### src/rtl/mem_port_arbiter_if.sv
// mem_port_arbiter_if
//   Bundles the signals around the shared RAM port: the bus-controller data
//   requester, the two per-core instruction-fetch requesters and the RAM side.
//   master : arbiter view (drives waits, loads, RAM controls, mem_error)
//   slave  : environment view (drives requests, addresses, RAM responses)
// Signals
//   bdREN/bdWEN/bdaddr/bdstore  data request         bdwait/bdload   data response
//   iREN/iaddr                  per-core fetch req   iwait/iload     per-core response
//   ramREN/ramWEN/ramaddr/ramstore  RAM command      ramload/ramstate  RAM response
//   mem_error                   granted access saw ramstate ERROR
interface mem_port_arbiter_if #(
   parameter int unsigned ADDR_W = 32
);
   logic                         bdREN;
   logic                         bdWEN;
   logic [ADDR_W-1:0]            bdaddr;
   logic [ADDR_W-1:0]            bdstore;
   logic                         bdwait;
   logic [ADDR_W-1:0]            bdload;
   logic [1:0]                   iREN;
   logic [1:0][ADDR_W-1:0]       iaddr;
   logic [1:0]                   iwait;
   logic [1:0][ADDR_W-1:0]       iload;
   logic                         ramREN;
   logic                         ramWEN;
   logic [ADDR_W-1:0]            ramaddr;
   logic [ADDR_W-1:0]            ramstore;
   logic [ADDR_W-1:0]            ramload;
   logic [1:0]                   ramstate;
   logic                         mem_error;

   modport master (
      input  bdREN, bdWEN, bdaddr, bdstore, iREN, iaddr, ramload, ramstate,
      output bdwait, bdload, iwait, iload, ramREN, ramWEN, ramaddr, ramstore, mem_error
   );

   modport slave (
      output bdREN, bdWEN, bdaddr, bdstore, iREN, iaddr, ramload, ramstate,
      input  bdwait, bdload, iwait, iload, ramREN, ramWEN, ramaddr, ramstore, mem_error
   );
endinterface

### src/rtl/mem_port_arbiter.sv
// mem_port_arbiter
//   Shares one RAM port between the coherence-bus data path and two
//   instruction-fetch requesters. One grant at a time, held until RAM reports
//   ACCESS (or the granted requester withdraws). Data has priority, a
//   starvation counter forces an instruction grant after STARVE_LIMIT data
//   completions with fetches pending, and the two fetch ports alternate.
// Ports
//   CLK   rising-edge clock
//   nRST  asynchronous active-low reset
//   bus   mem_port_arbiter_if.master (requests, responses, RAM command/response)
module mem_port_arbiter #(
   parameter int unsigned STARVE_LIMIT = 4,
   parameter int unsigned ADDR_W       = 32
) (
   input  logic                CLK,
   input  logic                nRST,
   mem_port_arbiter_if.master  bus
);

   localparam logic [1:0] IDLE  = 2'd0;
   localparam logic [1:0] DATA  = 2'd1;
   localparam logic [1:0] INSTR = 2'd2;

   localparam logic [1:0] RAM_ACCESS = 2'd2;
   localparam logic [1:0] RAM_ERROR  = 2'd3;

   localparam logic [3:0] LIMIT = 4'(STARVE_LIMIT);

   logic [1:0] state_q, state_d;
   logic       g_q, g_d;
   logic       rr_ptr_q, rr_ptr_d;
   logic [3:0] starve_cnt_q, starve_cnt_d;

   logic                    ram_ren, ram_wen, mem_err, bd_wait;
   logic [ADDR_W-1:0]       ram_addr, ram_store, bd_load;
   logic [1:0]              i_wait;
   logic [1:0][ADDR_W-1:0]  i_load;
   logic                    pick;

   // Both fetch ports pending: round-robin pointer decides; else the lone requester.
   assign pick = (&bus.iREN) ? rr_ptr_q : bus.iREN[1];

   always_comb begin
      state_d      = state_q;
      g_d          = g_q;
      rr_ptr_d     = rr_ptr_q;
      starve_cnt_d = starve_cnt_q;
      ram_ren      = 1'b0;
      ram_wen      = 1'b0;
      ram_addr     = '0;
      ram_store    = '0;
      mem_err      = 1'b0;
      bd_wait      = 1'b1;
      bd_load      = '0;
      i_wait       = 2'b11;
      i_load       = '0;

      case (state_q)
         DATA: begin
            if (!(bus.bdREN || bus.bdWEN)) begin
               // Withdrawn: release the port without a completion pulse.
               state_d = IDLE;
            end else begin
               ram_wen   = bus.bdWEN;
               ram_ren   = bus.bdREN & ~bus.bdWEN;  // a write wins over a read
               ram_addr  = bus.bdaddr;
               ram_store = bus.bdstore;
               if (bus.ramstate == RAM_ERROR) begin
                  mem_err = 1'b1;
               end else if (bus.ramstate == RAM_ACCESS) begin
                  bd_wait = 1'b0;
                  bd_load = bus.ramload;
                  state_d = IDLE;
                  if ((|bus.iREN) && (starve_cnt_q != LIMIT)) begin
                     starve_cnt_d = starve_cnt_q + 4'd1;
                  end
               end
            end
         end

         INSTR: begin
            if (!bus.iREN[g_q]) begin
               state_d = IDLE;
            end else begin
               ram_ren  = 1'b1;
               ram_addr = bus.iaddr[g_q];
               if (bus.ramstate == RAM_ERROR) begin
                  mem_err = 1'b1;
               end else if (bus.ramstate == RAM_ACCESS) begin
                  i_wait[g_q]  = 1'b0;
                  i_load[g_q]  = bus.ramload;
                  rr_ptr_d     = ~g_q;
                  starve_cnt_d = '0;
                  state_d      = IDLE;
               end
            end
         end

         default: begin
            // IDLE (and any unreachable encoding): choose the next owner.
            if (!(|bus.iREN)) begin
               starve_cnt_d = '0;
            end
            if ((starve_cnt_q == LIMIT) && (|bus.iREN)) begin
               state_d = INSTR;
               g_d     = pick;
            end else if (bus.bdREN || bus.bdWEN) begin
               state_d = DATA;
            end else if (|bus.iREN) begin
               state_d = INSTR;
               g_d     = pick;
            end else begin
               state_d = IDLE;
            end
         end
      endcase
   end

   always_ff @(posedge CLK or negedge nRST) begin
      if (!nRST) begin
         state_q      <= IDLE;
         g_q          <= 1'b0;
         rr_ptr_q     <= 1'b0;
         starve_cnt_q <= '0;
      end else begin
         state_q      <= state_d;
         g_q          <= g_d;
         rr_ptr_q     <= rr_ptr_d;
         starve_cnt_q <= starve_cnt_d;
      end
   end

   assign bus.ramREN    = ram_ren;
   assign bus.ramWEN    = ram_wen;
   assign bus.ramaddr   = ram_addr;
   assign bus.ramstore  = ram_store;
   assign bus.mem_error = mem_err;
   assign bus.bdwait    = bd_wait;
   assign bus.bdload    = bd_load;
   assign bus.iwait     = i_wait;
   assign bus.iload     = i_load;

endmodule

### src/flat_wrapper.sv
// flat-port wrapper written by rule: the top's interface ports become plain ports
module mem_port_arbiter_flat 
#(
   parameter int unsigned STARVE_LIMIT = 4,
   parameter int unsigned ADDR_W       = 32
)
  (CLK, nRST, bus_bdREN, bus_bdWEN, bus_bdaddr, bus_bdstore, bus_iREN, bus_iaddr, bus_ramload, bus_ramstate, bus_bdwait, bus_bdload, bus_iwait, bus_iload, bus_ramREN, bus_ramWEN, bus_ramaddr, bus_ramstore, bus_mem_error);
  mem_port_arbiter_if #(.ADDR_W(ADDR_W)) bus_i ();
  input  logic CLK;
  input  logic nRST;
  input wire logic [$bits(bus_i.bdREN)-1:0] bus_bdREN;
  input wire logic [$bits(bus_i.bdWEN)-1:0] bus_bdWEN;
  input wire logic [$bits(bus_i.bdaddr)-1:0] bus_bdaddr;
  input wire logic [$bits(bus_i.bdstore)-1:0] bus_bdstore;
  input wire logic [$bits(bus_i.iREN)-1:0] bus_iREN;
  input wire logic [$bits(bus_i.iaddr)-1:0] bus_iaddr;
  input wire logic [$bits(bus_i.ramload)-1:0] bus_ramload;
  input wire logic [$bits(bus_i.ramstate)-1:0] bus_ramstate;
  output wire logic [$bits(bus_i.bdwait)-1:0] bus_bdwait;
  output wire logic [$bits(bus_i.bdload)-1:0] bus_bdload;
  output wire logic [$bits(bus_i.iwait)-1:0] bus_iwait;
  output wire logic [$bits(bus_i.iload)-1:0] bus_iload;
  output wire logic [$bits(bus_i.ramREN)-1:0] bus_ramREN;
  output wire logic [$bits(bus_i.ramWEN)-1:0] bus_ramWEN;
  output wire logic [$bits(bus_i.ramaddr)-1:0] bus_ramaddr;
  output wire logic [$bits(bus_i.ramstore)-1:0] bus_ramstore;
  output wire logic [$bits(bus_i.mem_error)-1:0] bus_mem_error;
  assign bus_i.bdREN = bus_bdREN;
  assign bus_i.bdWEN = bus_bdWEN;
  assign bus_i.bdaddr = bus_bdaddr;
  assign bus_i.bdstore = bus_bdstore;
  assign bus_i.iREN = bus_iREN;
  assign bus_i.iaddr = bus_iaddr;
  assign bus_i.ramload = bus_ramload;
  assign bus_i.ramstate = bus_ramstate;
  assign bus_bdwait = bus_i.bdwait;
  assign bus_bdload = bus_i.bdload;
  assign bus_iwait = bus_i.iwait;
  assign bus_iload = bus_i.iload;
  assign bus_ramREN = bus_i.ramREN;
  assign bus_ramWEN = bus_i.ramWEN;
  assign bus_ramaddr = bus_i.ramaddr;
  assign bus_ramstore = bus_i.ramstore;
  assign bus_mem_error = bus_i.mem_error;
  mem_port_arbiter #(.STARVE_LIMIT(STARVE_LIMIT), .ADDR_W(ADDR_W)) u_core (.CLK(CLK), .nRST(nRST), .bus(bus_i));
endmodule
### config.mk
export PLATFORM = ihp-sg13g2
export DESIGN_NAME = mem_port_arbiter_flat
export DESIGN_NICKNAME = d
export VERILOG_FILES = /design/src/rtl/mem_port_arbiter_if.sv /design/src/rtl/mem_port_arbiter.sv /design/src/flat_wrapper.sv
export SDC_FILE = /design/constraint.sdc
export NUM_CORES = 1
export LEC_CHECK = 0
export BUFFER_PORTS_ARGS = -buffer_cell sg13g2_buf_2
export CORE_MARGIN = 20
export CORE_UTILIZATION = 36
export CTS_CLUSTER_SIZE = 7
export DETAILED_ROUTE_END_ITERATION = 7
export GPL_TIMING_DRIVEN = 0
export PLACE_DENSITY = 0.89
export SLEW_MARGIN = 15
export SYNTH_ARGS = -nofsm -noshare
export SYNTH_HDL_FRONTEND = slang
export SYNTH_SLANG_ARGS = --single-unit
### constraint.sdc
create_clock -name CLK -period 3.2 [get_ports CLK]
set_clock_uncertainty 0.2 [all_clocks]
set_input_delay 0.16 -clock CLK [delete_from_list [all_inputs] [get_ports CLK]]
set_output_delay 0.16 -clock CLK [all_outputs]
set_load 0.1 [all_outputs]
# [Yosys cells after proc, flatten, opt, wreduce, memory -nomap -nowiden]
# Index checks and enable logic that the tools add are counted.
[classes] addsub=1 n_lt_le_gt_ge=2 eq_ne=15 n_mux=59 n_bitwise=7 n_reduce_logical=11
[op_table] operator="$mux 32" count=11
[op_table] operator="$mux 64" count=4
[op_table] operator="$and 64x64->64" count=1
[op_table] operator="$pmux 32 s2" count=1
[op_table] operator="$demux 32 s1" count=1
[op_table] operator="$mux 4" count=8
[op_table] operator="$mux 2" count=11
[op_table] operator="$mux 1" count=18
[op_table] operator="$ne 2x1->1 const B" count=5
[op_table] operator="$pmux 4 s2" count=1
[op_table] operator="$reduce_and 8->1" count=1
[op_table] operator="$eq 2x2->1 const B" count=3
[op_table] operator="$ne 2x2->1 const B" count=3
[op_table] operator="$add 4x1->4 const B" count=1
[op_table] operator="$eq 4x3->1 const B" count=1
[op_table] operator="$ne 4x3->1 const B" count=1
[op_table] operator="$not 1->1" count=4
[op_table] operator="$pmux 1 s2" count=2
[op_table] operator="$pmux 2 s2" count=1
[op_table] operator="$reduce_and 4->1" count=1
[op_table] operator="$reduce_or 2->1" count=2
[op_table] operator="$logic_and 1x1->1" count=3
[op_table] operator="$ne 3x3->1 const B" count=1
[op_table] operator="$reduce_and 3->1" count=1
[op_table] operator="9 further kinds" count=9
[word_totals] reg_bits=8 inputBits=168 output_inout_bits=166 wordCells=99

# [Longest topological paths before layout]
# Gate-level depths: netlist of the first run.
[logic_depth] ltp_word=9 ltp_mapped=9 mapped_depth_nobuf=5

# [Least setup slack after synthesis of the first run]
# Ideal clock, no wire load.
[synth_timing] path_type="register to output" from="reg u_core.g_q" to="out bus_mem_error" arrival_ns=1.229 required_time_ns=2.840 setup_slack_ns=1.611 path_stages_with_launch=8 path_cell_list="dfrbpq_1 -> buf_8 -> nor2b_2 -> a21o_1 -> and2_1 -> buf_2 -> inv_1 -> a21oi_1"
[synth_via] elab_chain_cells=4
[synth_rtl] element="start, declared" line="mem_port_arbiter.sv:30" source="logic g_q, g_d;"
[synth_rtl] element="start signal, assigned" line="mem_port_arbiter.sv:127" source="g_q <= g_d;"
[synth_rtl] element="$mux 1 (not written as such) (2 in series)" line="mem_port_arbiter.sv:82" source="if (!bus.iREN[g_q]) begin"
[synth_rtl] element="$mux 1" line="mem_port_arbiter.sv:82"
[synth_rtl] element="$pmux 1 s2" line="mem_port_arbiter.sv:58" source="case (state_q)"
[synth_rtl] element="end, declared" line="flat_wrapper.sv:27" source="output wire logic [$bits(bus_i.mem_error)-1:0] bus_mem_error;"
# Every way passes these cells. The select of a mux whose other input is x is not followed.

# [Final worst setup path of the first run]
[layout_timing] from="reg u_core.state_q[0]" to="out bus_ramaddr[19]"
[layout_via] elab_chain_cells=2
[layout_rtl] element="start, declared" line="mem_port_arbiter.sv:29" source="logic [1:0] state_q, state_d;"
[layout_rtl] element="start signal, assigned" line="mem_port_arbiter.sv:126" source="state_q <= state_d;"
[layout_rtl] element="$eq 2x2->1 or $eq 2x1->1 (tied branches)" line="mem_port_arbiter.sv:58"
[layout_rtl] element="$pmux 32 s2 (*)" line="mem_port_arbiter.sv:58"
[layout_rtl] element="end, declared" line="flat_wrapper.sv:25" source="output wire logic [$bits(bus_i.ramaddr)-1:0] bus_ramaddr;"
# Mark *: on every way between the ends. The rest lies on a longest branch, timed or not.

==> results of run 1 <==
[routing by layer]
metal / vias up / track usage / share of wire
Metal5: - / 0 / 0
Metal4: 0 / 0.00911 / 0.076
Metal3: 210 / 0.220 / 0.46
Metal2: 1661 / 0.348 / 0.47
Metal1: 1751 / - / -
[flip-flops by register name, summed over array words and instances, names as in the netlist]
| name | flops |
|---|---|
| u_core.g_q | 1 |
| u_core.starve_cnt_q | 4 |
| u_core.rr_ptr_q | 1 |
| u_core.state_q | 2 |
[cell type report]
| cell class | count | area [sq um] |
|---|---|---|
| Timing Repair Buffer | 357 | 3200 |
| Buffer | 27 | 343 |
| Fill cell | 513 | 2550 |
| Clock buffer | 3 | 43.5 |
| Multi-Input combinational cell | 246 | 2610 |
| Sequential cell | 8 | 392 |
| Inverter | 38 | 207 |
[per-stage QoR]
stage	setup WS (ns)	total power, uW	utilization
after detailed placement	1.16	2040	0.723
after global placement	1.57	1970	0.704
after floorplan	1.61	1610	-
final	0.993	2100	0.727
after CTS	0.966	2100	0.727
after global routing	0.812	2180	0.727
[cell families after synthesis]
| kind of cell | count (synthesis) | synth area share |
|---|---|---|
| buffers and inverters | 65 | 0.155 |
| AND/OR/NAND/NOR | 164 | 0.423 |
| AO/OA/AOI/OAI | 50 | 0.149 |
| flip-flops | 8 | 0.110 |
| multiplexers | 32 | 0.163 |
[tightest hold or removal path: cells and delay by family]
kind | cells | cell delay [ns]
buf+inv | 1 | 0.07
compound gates | 2 | 0.11
[worst max-delay path by stage]
stage | startpoint | endpoint | slack (ns) | depth (start not counted)
finish | u_core.state_q[0] | bus_ramaddr[19] | 0.99 | 10
CTS | u_core.state_q[0] | bus_ramaddr[19] | 0.97 | 10
detailed placement | u_core.state_q[0] | bus_ramaddr[19] | 1.16 | 10
global route | u_core.state_q[0] | bus_ramaddr[19] | 0.81 | 10
floorplan | u_core.g_q | bus_mem_error | 1.61 | 7
global placement | u_core.state_q[0] | bus_ramaddr[19] | 1.57 | 7
[placed cells by master (no fill, tap or decap), drive strengths merged]
master  instances
inv            38
a21oi           6
nand2           5
nand3           4
a22oi          32
nand4           2
dfrbpq          8
or2             4
o21ai           7
nand3b          2
buf           387
nor2            4
a21o            5
nand2b          2
mux2           32
nor2b           7
and2          131
and3            3
[where the power goes]
part	internal (uW)	switching, uW	total, uW
Combinational	511	1320	1830
Sequential	190	25.1	215
Clock	34.3	22.3	56.7
==> qor.yml, run 1 <==
run_status:
  outcome: "finished clean"
cts:
  cts_tree: "built"
  cts_buffers: 3
  clockBufferDepth: 2
  htreeDepth: 1
  cts_setup_buffers: 0
  root_buffer: "buf_4"
  clkTransAtPathRegs_ns: 0.04
  clk_latency_ns: 0.16
  cts_hold_buffers: 0
  cts.sinks: 8
  cts_resized: 0
detailed_routing:
  metal4_wirelength_mm: 1.61
  wl_mm: 21.3
  metal3_length_mm: 9.70
  drt-initial-drc-count: 285
  firstDrtPassIters: 5
  wl_metal2_mm: 9.95
  vias: 3622
  drtAntennaViolNets: 0
  vias_per_cell: 5.33
  drc_errors: 0
  wl_per_cell_um: 31.3
worst_setup_path:
  reg2reg_slack_ns: 1.56
  crit_family: "buffers and inverters"
  rr_worst_depth: 10
  rr_endpoint: "u_core.rr_ptr_q"
  r2r-start: "u_core.g_q"
  crit_required_ns: 2.84
  cpMaxStageDelayCell: "buf_2"
  path_max_fanout: 8
  arrival_ns: 1.85
  critPathCaptureType: "primary output"
  cp_cell_sequence: "nor2b_2 > buf_1 > nor2b_1 > buf_2 > buf_1 > buf_2 > buf_1 > a22oi_1 > inv_1 > buf_2"
  worst-setup-path-type: "flip-flop to primary output"
  start_kind: "flip-flop"
  crit_path_max_incr_delay_ns: 0.22
  path_buf_inv: 7
power:
  p_per_area_nw_per_um2: 309
  power_leakage_uw: 0.215
  ir_worst_vdd_uv: 5270
die:
  core_sq_um: 9340
  io_pins: 334
  die_width_um: 139
  start_util: 0.381
  tap_cells: 0
  std_cell_rows: 25
  die_h_um: 139
  dieArea_sq_um: 19400
finish:
  layout.nets: 849
  diodes: 0
  area_growth_syn_to_layout_pct: 91.1
  fin_cells: 679
  final_area_sq_um: 6790
  drive_gt1_frac: 0.524
sta:
  drv_slew: 0
  fin_crit_sh: 0.690
  tns_ns: 0
  min_period_ns: 2.21
  worstMarginPinSlew_ns: 0.321
  hold_ws_ns: 0.00453
  timing.fmax_mhz: 453
  rsz0062_at_grt: "false"
  setup_viol: 0
  hold_viol: 0
  drv_fanout: 0
  slew_headroom: 0.872
grt:
  grt_pass1_wl_mm: 29.1
  grt_overflow: 0
  grt_max_degree: 9
  grt_pass1_vias: 3283
  gr-usage-all-layers: 0.140
  antenna_found_initial: 0
synth:
  seq_area_frac_synth: 0.110
  synth_nets: 487
  ys_top_cells_by_area: "and2_1 33%, mux2_1 16%, dfrbpq_1 11%"
  ys.flop_type: "dfrbpq_1"
  synthTopCellsByCount: "131 x and2_1, 38 x inv_1, 32 x a22oi_1, 32 x mux2_1, 10 x buf_1"
  netlist_instances: 319
  yosysMostFrequentCell: "and2_1"
  ys_seq_elements: 8
  syn_area_sq_um: 3560
  synth_cell_types: 21
  syn_avg_cell_area_sq_um: 11.1
  yosysTopAreaCell: "and2_1"
  synth_top_area_share: 0.334
  yosysWarnings: 1
place:
  dpl_cell_area_sq_um: 6750
  dp_hpwl_mm: 19.5
  port_buffers: 333
  gp_congestion: 0.748
  numPlacedInstances: 676
min_path:
  min_path_type: "input port to flip-flop"
  hold_depth: 3
  hold_end: "u_core.g_q"
  hold_start: "bus_iREN[1]"
job:
  max-cap-violations: 0
(Power assumes the default switching activity.)
==> run 2: changes to the inputs <==
--- a/config.mk
+++ b/config.mk
@@ -5,13 +5,14 @@
 export SDC_FILE = /design/constraint.sdc
 export NUM_CORES = 1
 export LEC_CHECK = 0
+export ABC_AREA = 1
 export BUFFER_PORTS_ARGS = -buffer_cell sg13g2_buf_2
 export CORE_MARGIN = 20
-export CORE_UTILIZATION = 36
+export CORE_UTILIZATION = 35
 export CTS_CLUSTER_SIZE = 7
 export DETAILED_ROUTE_END_ITERATION = 7
 export GPL_TIMING_DRIVEN = 0
-export PLACE_DENSITY = 0.89
+export PLACE_DENSITY = 0.83
 export SLEW_MARGIN = 15
 export SYNTH_ARGS = -nofsm -noshare
 export SYNTH_HDL_FRONTEND = slang
==> constraint.sdc (replaced) <==
create_clock -name CLK -period 2.3 [get_ports CLK]
set_clock_uncertainty 0.2 [all_clocks]
set_input_delay 0.115 -clock CLK [delete_from_list [all_inputs] [get_ports CLK]]
set_output_delay 0.115 -clock CLK [all_outputs]
set_load 0.1 [all_outputs]
==> run 2 against run 1 <==
Cell area increased by 6.3%. Flip-flop and latch count is the same. Cell count rose by 14%. Die area increased by 9.5%. Highest routed layer is now Metal5. Count of clock-buffer cells in the layout stayed put. Synthesized cell count rose by 27%. Sequential share of layout area is 0.34 points lower. Non-clock buffer count rose by 11. Combinational power is 38% higher. Register-to-register slack worse by 0.45 ns. Setup slack got worse by 0.58 ns.
==> qor.yml, run 2 <==
worst_setup_path:
  reg2reg_slack_ns: 1.11
  rr_worst_depth: 6
  path_max_fanout: 8
  critPathCaptureType: "primary output"
  worst-setup-path-type: "flip-flop to primary output"
  arrival_ns: 1.58
  setup.worst_path.start: "u_core.state_q[1]"
  rr_endpoint: "u_core.state_q[0]"
  start_kind: "flip-flop"
  r2r-start: "u_core.state_q[1]"
  crit_required_ns: 1.99
synth:
  synthTopCellsByCount: "68 x o21ai_1, 58 x nor2_2, 46 x nor2_1, 43 x nand3_1, 41 x inv_1"
  syn_area_sq_um: 3920
  synth_cell_types: 25
  ys_seq_elements: 8
  synth_top_area_share: 0.161
  syn_avg_cell_area_sq_um: 9.71
  synth_nets: 572
  yosysMostFrequentCell: "o21ai_1"
  netlist_instances: 404
  seq_area_frac_synth: 0.0999
  yosysTopAreaCell: "nor2_2"
  yosysWarnings: 1
  ys.flop_type: "dfrbpq_1"
  ys_top_cells_by_area: "nor2_2 16%, o21ai_1 16%, dfrbpq_1 10%"
finish:
  top_register: "u_core.starve_cnt_q"
  drive_gt1_frac: 0.559
  layout_common_cells: "347 x buf_2, 68 x o21ai_1, 58 x nor2_2"
  regArea_sq_um: 392
  fill_cells: 606
  largest_registers: "u_core.starve_cnt_q: 4 flops, u_core.state_q: 2 flops"
  diodes: 0
  final_common_cell: "buf_2"
  multi_input_area_sq_um: 2920
  layout.nets: 941
  largest_register_ffs: 4
  area_growth_syn_to_layout_pct: 84.1
job:
  max-cap-violations: 0
cts:
  root_buffer: "buf_4"
  clkTransAtPathRegs_ns: 0.04
  cts_setup_buffers: 0
  cts.sinks: 8
  clk_latency_ns: 0.17
  cts_resized: 0
  cts_buffers: 3
  cts_hold_buffers: 1
  clockBufferDepth: 2
  htreeDepth: 1
  cts_tree: "built"
detailed_routing:
  drt-initial-drc-count: 293
  drc_errors: 0
  wl_mm: 21.1
  metal3_length_mm: 8.81
  vias: 3937
  wl_per_cell_um: 27.4
  wl_metal2_mm: 11.0
  vias_per_cell: 5.11
  metal4_wirelength_mm: 1.26
  firstDrtPassIters: 5
  drtAntennaViolNets: 0
power:
  p_per_area_nw_per_um2: 402
  power_leakage_uw: 0.281
  internal_power_uw: 870
  switching_share: 0.700
  switching_power_uw: 2030
  combPwrFrac: 0.872
  p_clk_frac: 0.029
  ir_worst_vdd_uv: 6390
  seq_power_share: 0.099
sta:
  rsz0062_at_grt: "false"
  tns_ns: 0
  fin_crit_sh: 0.822
  worstMarginPinSlew_ns: 0.240
  min_period_ns: 1.89
  timing.fmax_mhz: 529
  hold_viol: 0
  drv_fanout: 0
  drv_slew: 0
  hold_ws_ns: 0.00997
  slew_headroom: 0.904
  setup_viol: 0
die:
  die_h_um: 146
  start_util: 0.364
  core_sq_um: 10800
  std_cell_rows: 27
  dieArea_sq_um: 21300
  tap_cells: 0
  io_pins: 334
  die_width_um: 146
min_path:
  min_path_type: "input port to asynchronous set/reset pin"
run_status:
  outcome: "finished clean"
place:
  gp_congestion: 0.675
  port_buffers: 333
  dp_hpwl_mm: 19.2
grt:
  grt_overflow: 0
  grt_pass1_vias: 3825
  antenna_found_initial: 0
  gr-usage-all-layers: 0.128
  grt_max_degree: 9
  grt_pass1_wl_mm: 30.0
-- run 2: changes by cell type in the layout (fill, tap and decap cells not counted), moves of 8 or more --
cell,delta
o21ai_1,+61
nor2_1,+42
nor2b_1,+28
nand3_1,+39
mux2_1,-32
nor2_2,+58
nand2_1,+17
a22oi_1,-31
and2_1,-130
nand2b_1,+33
buf_4,+8
-- run 2: per-layer routing --
layer   GRT usage  share of wire  up-vias
Metal5          0        0.00033        -
Metal4    0.00281          0.060        2
Metal3      0.189           0.42      166
Metal2      0.341           0.52     1765
Metal1          -              -     2004
-- run 2: area by class of cell --
class / count / area share
Buffer: 31 / 0.0495
Sequential cell: 8 / 0.0543
Timing Repair Buffer: 364 / 0.451
Multi-Input combinational cell: 320 / 0.404
Clock buffer: 3 / 0.00603
Inverter: 45 / 0.0354
-- run 2: worst max path at each step --
stage                      to
2_1_floorplan   bus_mem_error
3_3_place_gp   bus_ramaddr[8]
3_5_place_dp    bus_bdload[5]
4_1_cts         bus_bdload[5]
5_1_grt         bus_bdload[2]
6_report        bus_bdload[5]
-- run 2: metrics by stage --
stage               cells  worst slack [ns]  cell area, sq um  total power (uW)  utilization
finish                771             0.409              7220              2900        0.670
floorplan             404             0.605              3920              2200            -
global placement      737             0.915              6940              2710        0.644
CTS                   771             0.416              7220              2900        0.670
global route          771             0.297              7220              3040        0.670
detailed placement    767             0.611              7160              2810        0.664
-- run 2: power groups by stage --
| stage | clock (uW) | combinational [uW] | sequential [uW] |
|---|---|---|---|
| 6_report | 84.2 | 2530 | 287 |
| 5_1_grt | 91.4 | 2650 | 290 |
| 4_1_cts | 85.9 | 2520 | 286 |
| 3_5_place_dp | 0 | 2520 | 289 |
| 3_3_place_gp | 0 | 2430 | 285 |
| 2_1_floorplan | 0 | 1920 | 280 |
-- run 2: cell families after synthesis --
| kind of cell | Yosys count | share of synthesized area |
|---|---|---|
| and+or+nand+nor | 247 | 0.572 |
| buffers and inverters | 76 | 0.156 |
| AOI/OAI and AO/OA | 72 | 0.168 |
| DFF | 8 | 0.0999 |
| xor gates and xnor gates | 1 | 0.00370 |
-- run 2: critical path, cell delays in order, from the launching register on --
cell and delay [ns]:
dfrbpq_1 0.20, inv_1 0.06, nand2_2 0.11, inv_4 0.04
buf_1 0.18, nand3_1 0.12, buf_4 0.12, buf_8 0.08
buf_1 0.18, nor2_2 0.08, buf_2 0.24
==> run 3: changes to the inputs <==
--- a/config.mk
+++ b/config.mk
@@ -5,14 +5,14 @@
 export SDC_FILE = /design/constraint.sdc
 export NUM_CORES = 1
 export LEC_CHECK = 0
-export ABC_AREA = 1
+export ABC_AREA = 0
 export BUFFER_PORTS_ARGS = -buffer_cell sg13g2_buf_2
 export CORE_MARGIN = 20
-export CORE_UTILIZATION = 35
+export CORE_UTILIZATION = 33
 export CTS_CLUSTER_SIZE = 7
 export DETAILED_ROUTE_END_ITERATION = 7
 export GPL_TIMING_DRIVEN = 0
-export PLACE_DENSITY = 0.83
+export PLACE_DENSITY = 0.82
 export SLEW_MARGIN = 15
 export SYNTH_ARGS = -nofsm -noshare
 export SYNTH_HDL_FRONTEND = slang
==> constraint.sdc (replaced) <==
create_clock -name CLK -period 1.95 [get_ports CLK]
set_clock_uncertainty 0.2 [all_clocks]
set_input_delay 0.0975 -clock CLK [delete_from_list [all_inputs] [get_ports CLK]]
set_output_delay 0.0975 -clock CLK [all_outputs]
set_load 0.1 [all_outputs]
==> run 3 against run 2 <==
Non-clock buffer count is 8 lower. Combinational power is 22% higher. Critical path depth is 2 higher. Routed wire length is 1.3% higher. Utilization is 4.1 points higher. Setup slack worse by 0.35 ns. Clock power is 7.4% higher. Die area is 2.8% lower. Cell area hardly changed. Sequential share of layout area hardly changed. Count of clock-buffer cells in the layout stayed put. Worst hold slack better by 0.012 ns.
==> qor.yml, run 3 (same netlist as run 1, synthesis figures left out) <==
run_status:
  outcome: "finished clean"
finish:
  drive_gt1_frac: 0.529
  layout.nets: 852
  largest_registers: "u_core.starve_cnt_q: 4 flops, u_core.state_q: 2 flops"
  area_growth_syn_to_layout_pct: 103
  layout_common_cells: "307 x buf_2, 131 x and2_1, 38 x inv_1"
  final_common_cell: "buf_2"
  fill_cells: 509
  top_register: "u_core.starve_cnt_q"
  largest_register_ffs: 4
  diodes: 0
worst_setup_path:
  cpMaxStageDelayCell: "dfrbpq_1"
  critPathCaptureType: "primary output"
  cp_cell_sequence: "buf_8 > buf_2 > nor2b_2 > a21o_1 > and2_1 > buf_2 > and3_1 > buf_8 > buf_8 > buf_2 > and2_1 > buf_4"
  path_max_fanout: 8
  path_buf_inv: 7
  arrival_ns: 1.59
  crit_family: "buffers and inverters"
  crit_required_ns: 1.65
  crit_path_max_incr_delay_ns: 0.18
  worst-setup-path-type: "flip-flop to primary output"
  cp.depth: 12
  start_kind: "flip-flop"
  rr_worst_depth: 7
sta:
  fin_crit_sh: 0.969
  min_period_ns: 1.89
  hold_viol: 0
  setup_viol: 0
  drv_slew: 0
  drv_fanout: 0
  slew_headroom: 0.869
  worstMarginPinSlew_ns: 0.329
  hold_ws_ns: 0.0221
  timing.fmax_mhz: 529
  worst_slack_ns: 0.0601
grt:
  grt_overflow: 0
  grt_pass1_vias: 3204
  gr-usage-all-layers: 0.122
  grt_max_degree: 9
  grt_pass1_wl_mm: 26.6
  antenna_found_initial: 0
die:
  tap_cells: 0
  dieArea_sq_um: 20700
  std_cell_rows: 26
  die_h_um: 144
  start_util: 0.351
  io_pins: 334
  die_width_um: 144
  core_sq_um: 10100
place:
  place_ws_ns: 0.0586
  dp_hpwl_mm: 18.6
  port_buffers: 333
  gp_congestion: 0.633
cts:
  root_buffer: "buf_4"
  clockBufferDepth: 2
  clkTransAtPathRegs_ns: 0.03
  cts_tree: "built"
  cts_setup_buffers: 0
  cts.sinks: 8
  htreeDepth: 1
  clk_latency_ns: 0.16
  cts_buffers: 3
detailed_routing:
  vias: 3637
  drtAntennaViolNets: 0
  vias_per_cell: 5.33
  drt-initial-drc-count: 186
  wl_mm: 21.4
  firstDrtPassIters: 4
  wl_per_cell_um: 31.3
  drc_errors: 0
min_path:
  min_path_type: "input port to flip-flop"
  hold_depth: 3
power:
  ir_worst_vdd_uv: 13800
  power_leakage_uw: 0.259
  p_per_area_nw_per_um2: 488
job:
  max-cap-violations: 0
-- run 3: changes by cell type in the layout (fill, tap and decap cells not counted), moves of 21 or more --
cell,delta
nand2b_1,-33
o21ai_1,-61
nor2_1,-42
a22oi_1,+31
nor2_2,-58
mux2_1,+32
nand3_1,-39
buf_8,+21
nor2b_1,-28
buf_2,-40
and2_1,+130
-- run 3: final cells by class --
type | instances | area (sq um) | area share
clock buffer | 3 | 43.5 | 0.00603
buffer | 27 | 343 | 0.0475
multi-input combinational | 246 | 2610 | 0.362
timing repair buffer | 360 | 3620 | 0.501
inverter | 38 | 207 | 0.0287
sequential | 8 | 392 | 0.0543
-- run 3: layer usage --
| layer | up-vias | wire, um | track usage |
|---|---|---|---|
| Metal4 | 2 | 1090 | 0 |
| Metal2 | 1730 | 10600 | 0.309 |
| Metal1 | 1758 | - | - |
| Metal5 | - | 40 | 0 |
| Metal3 | 147 | 9640 | 0.192 |
-- run 3: power by group --
group / internal, uW / switching, uW
clock network: 56.1 / 34.2
logic: 911 / 2170
registers: 312 / 41.3
-- run 3: through the flow --
stage               instances  TNS, ns   util  instance area [sq um]  power [uW]
floorplan                 319        0      -                   3560        2650
global placement          652        0  0.648                   6580        3230
detailed placement        676        0  0.666                   6750        3330
CTS                       682        0  0.687                   6970        3440
global route              682   -0.190  0.711                   7220        3640
finish                    682        0  0.711                   7220        3520
-- run 3: timing repair --
action	in CTS	in global routing
endpoints found under the setup margin	23	40
endpoints found under the hold margin	9	0
hold buffers	3	0
pin swaps	0	0
resized for setup	26	35
-- run 3: path summary, 6_finish.rpt --
check	from	endpoint	slack [ns]
worst max-delay path	u_core.g_q	bus_iload[40]	0.06
worst min-delay path	bus_ramstate[0]	u_core.state_q[1]	0.02
worst max register to register	u_core.state_q[0]	u_core.g_q	0.37
worst min register to register	u_core.rr_ptr_q	u_core.rr_ptr_q	0.10
max in group asynchronous	nRST	u_core.g_q	1.18
min in group asynchronous	nRST	u_core.starve_cnt_q[2]	0.35
-- run 3: tightest hold or removal path: stages --
cell and delay [ns]:
buf_2 0.06, nor2b_2 0.06, o21ai_1 0.10
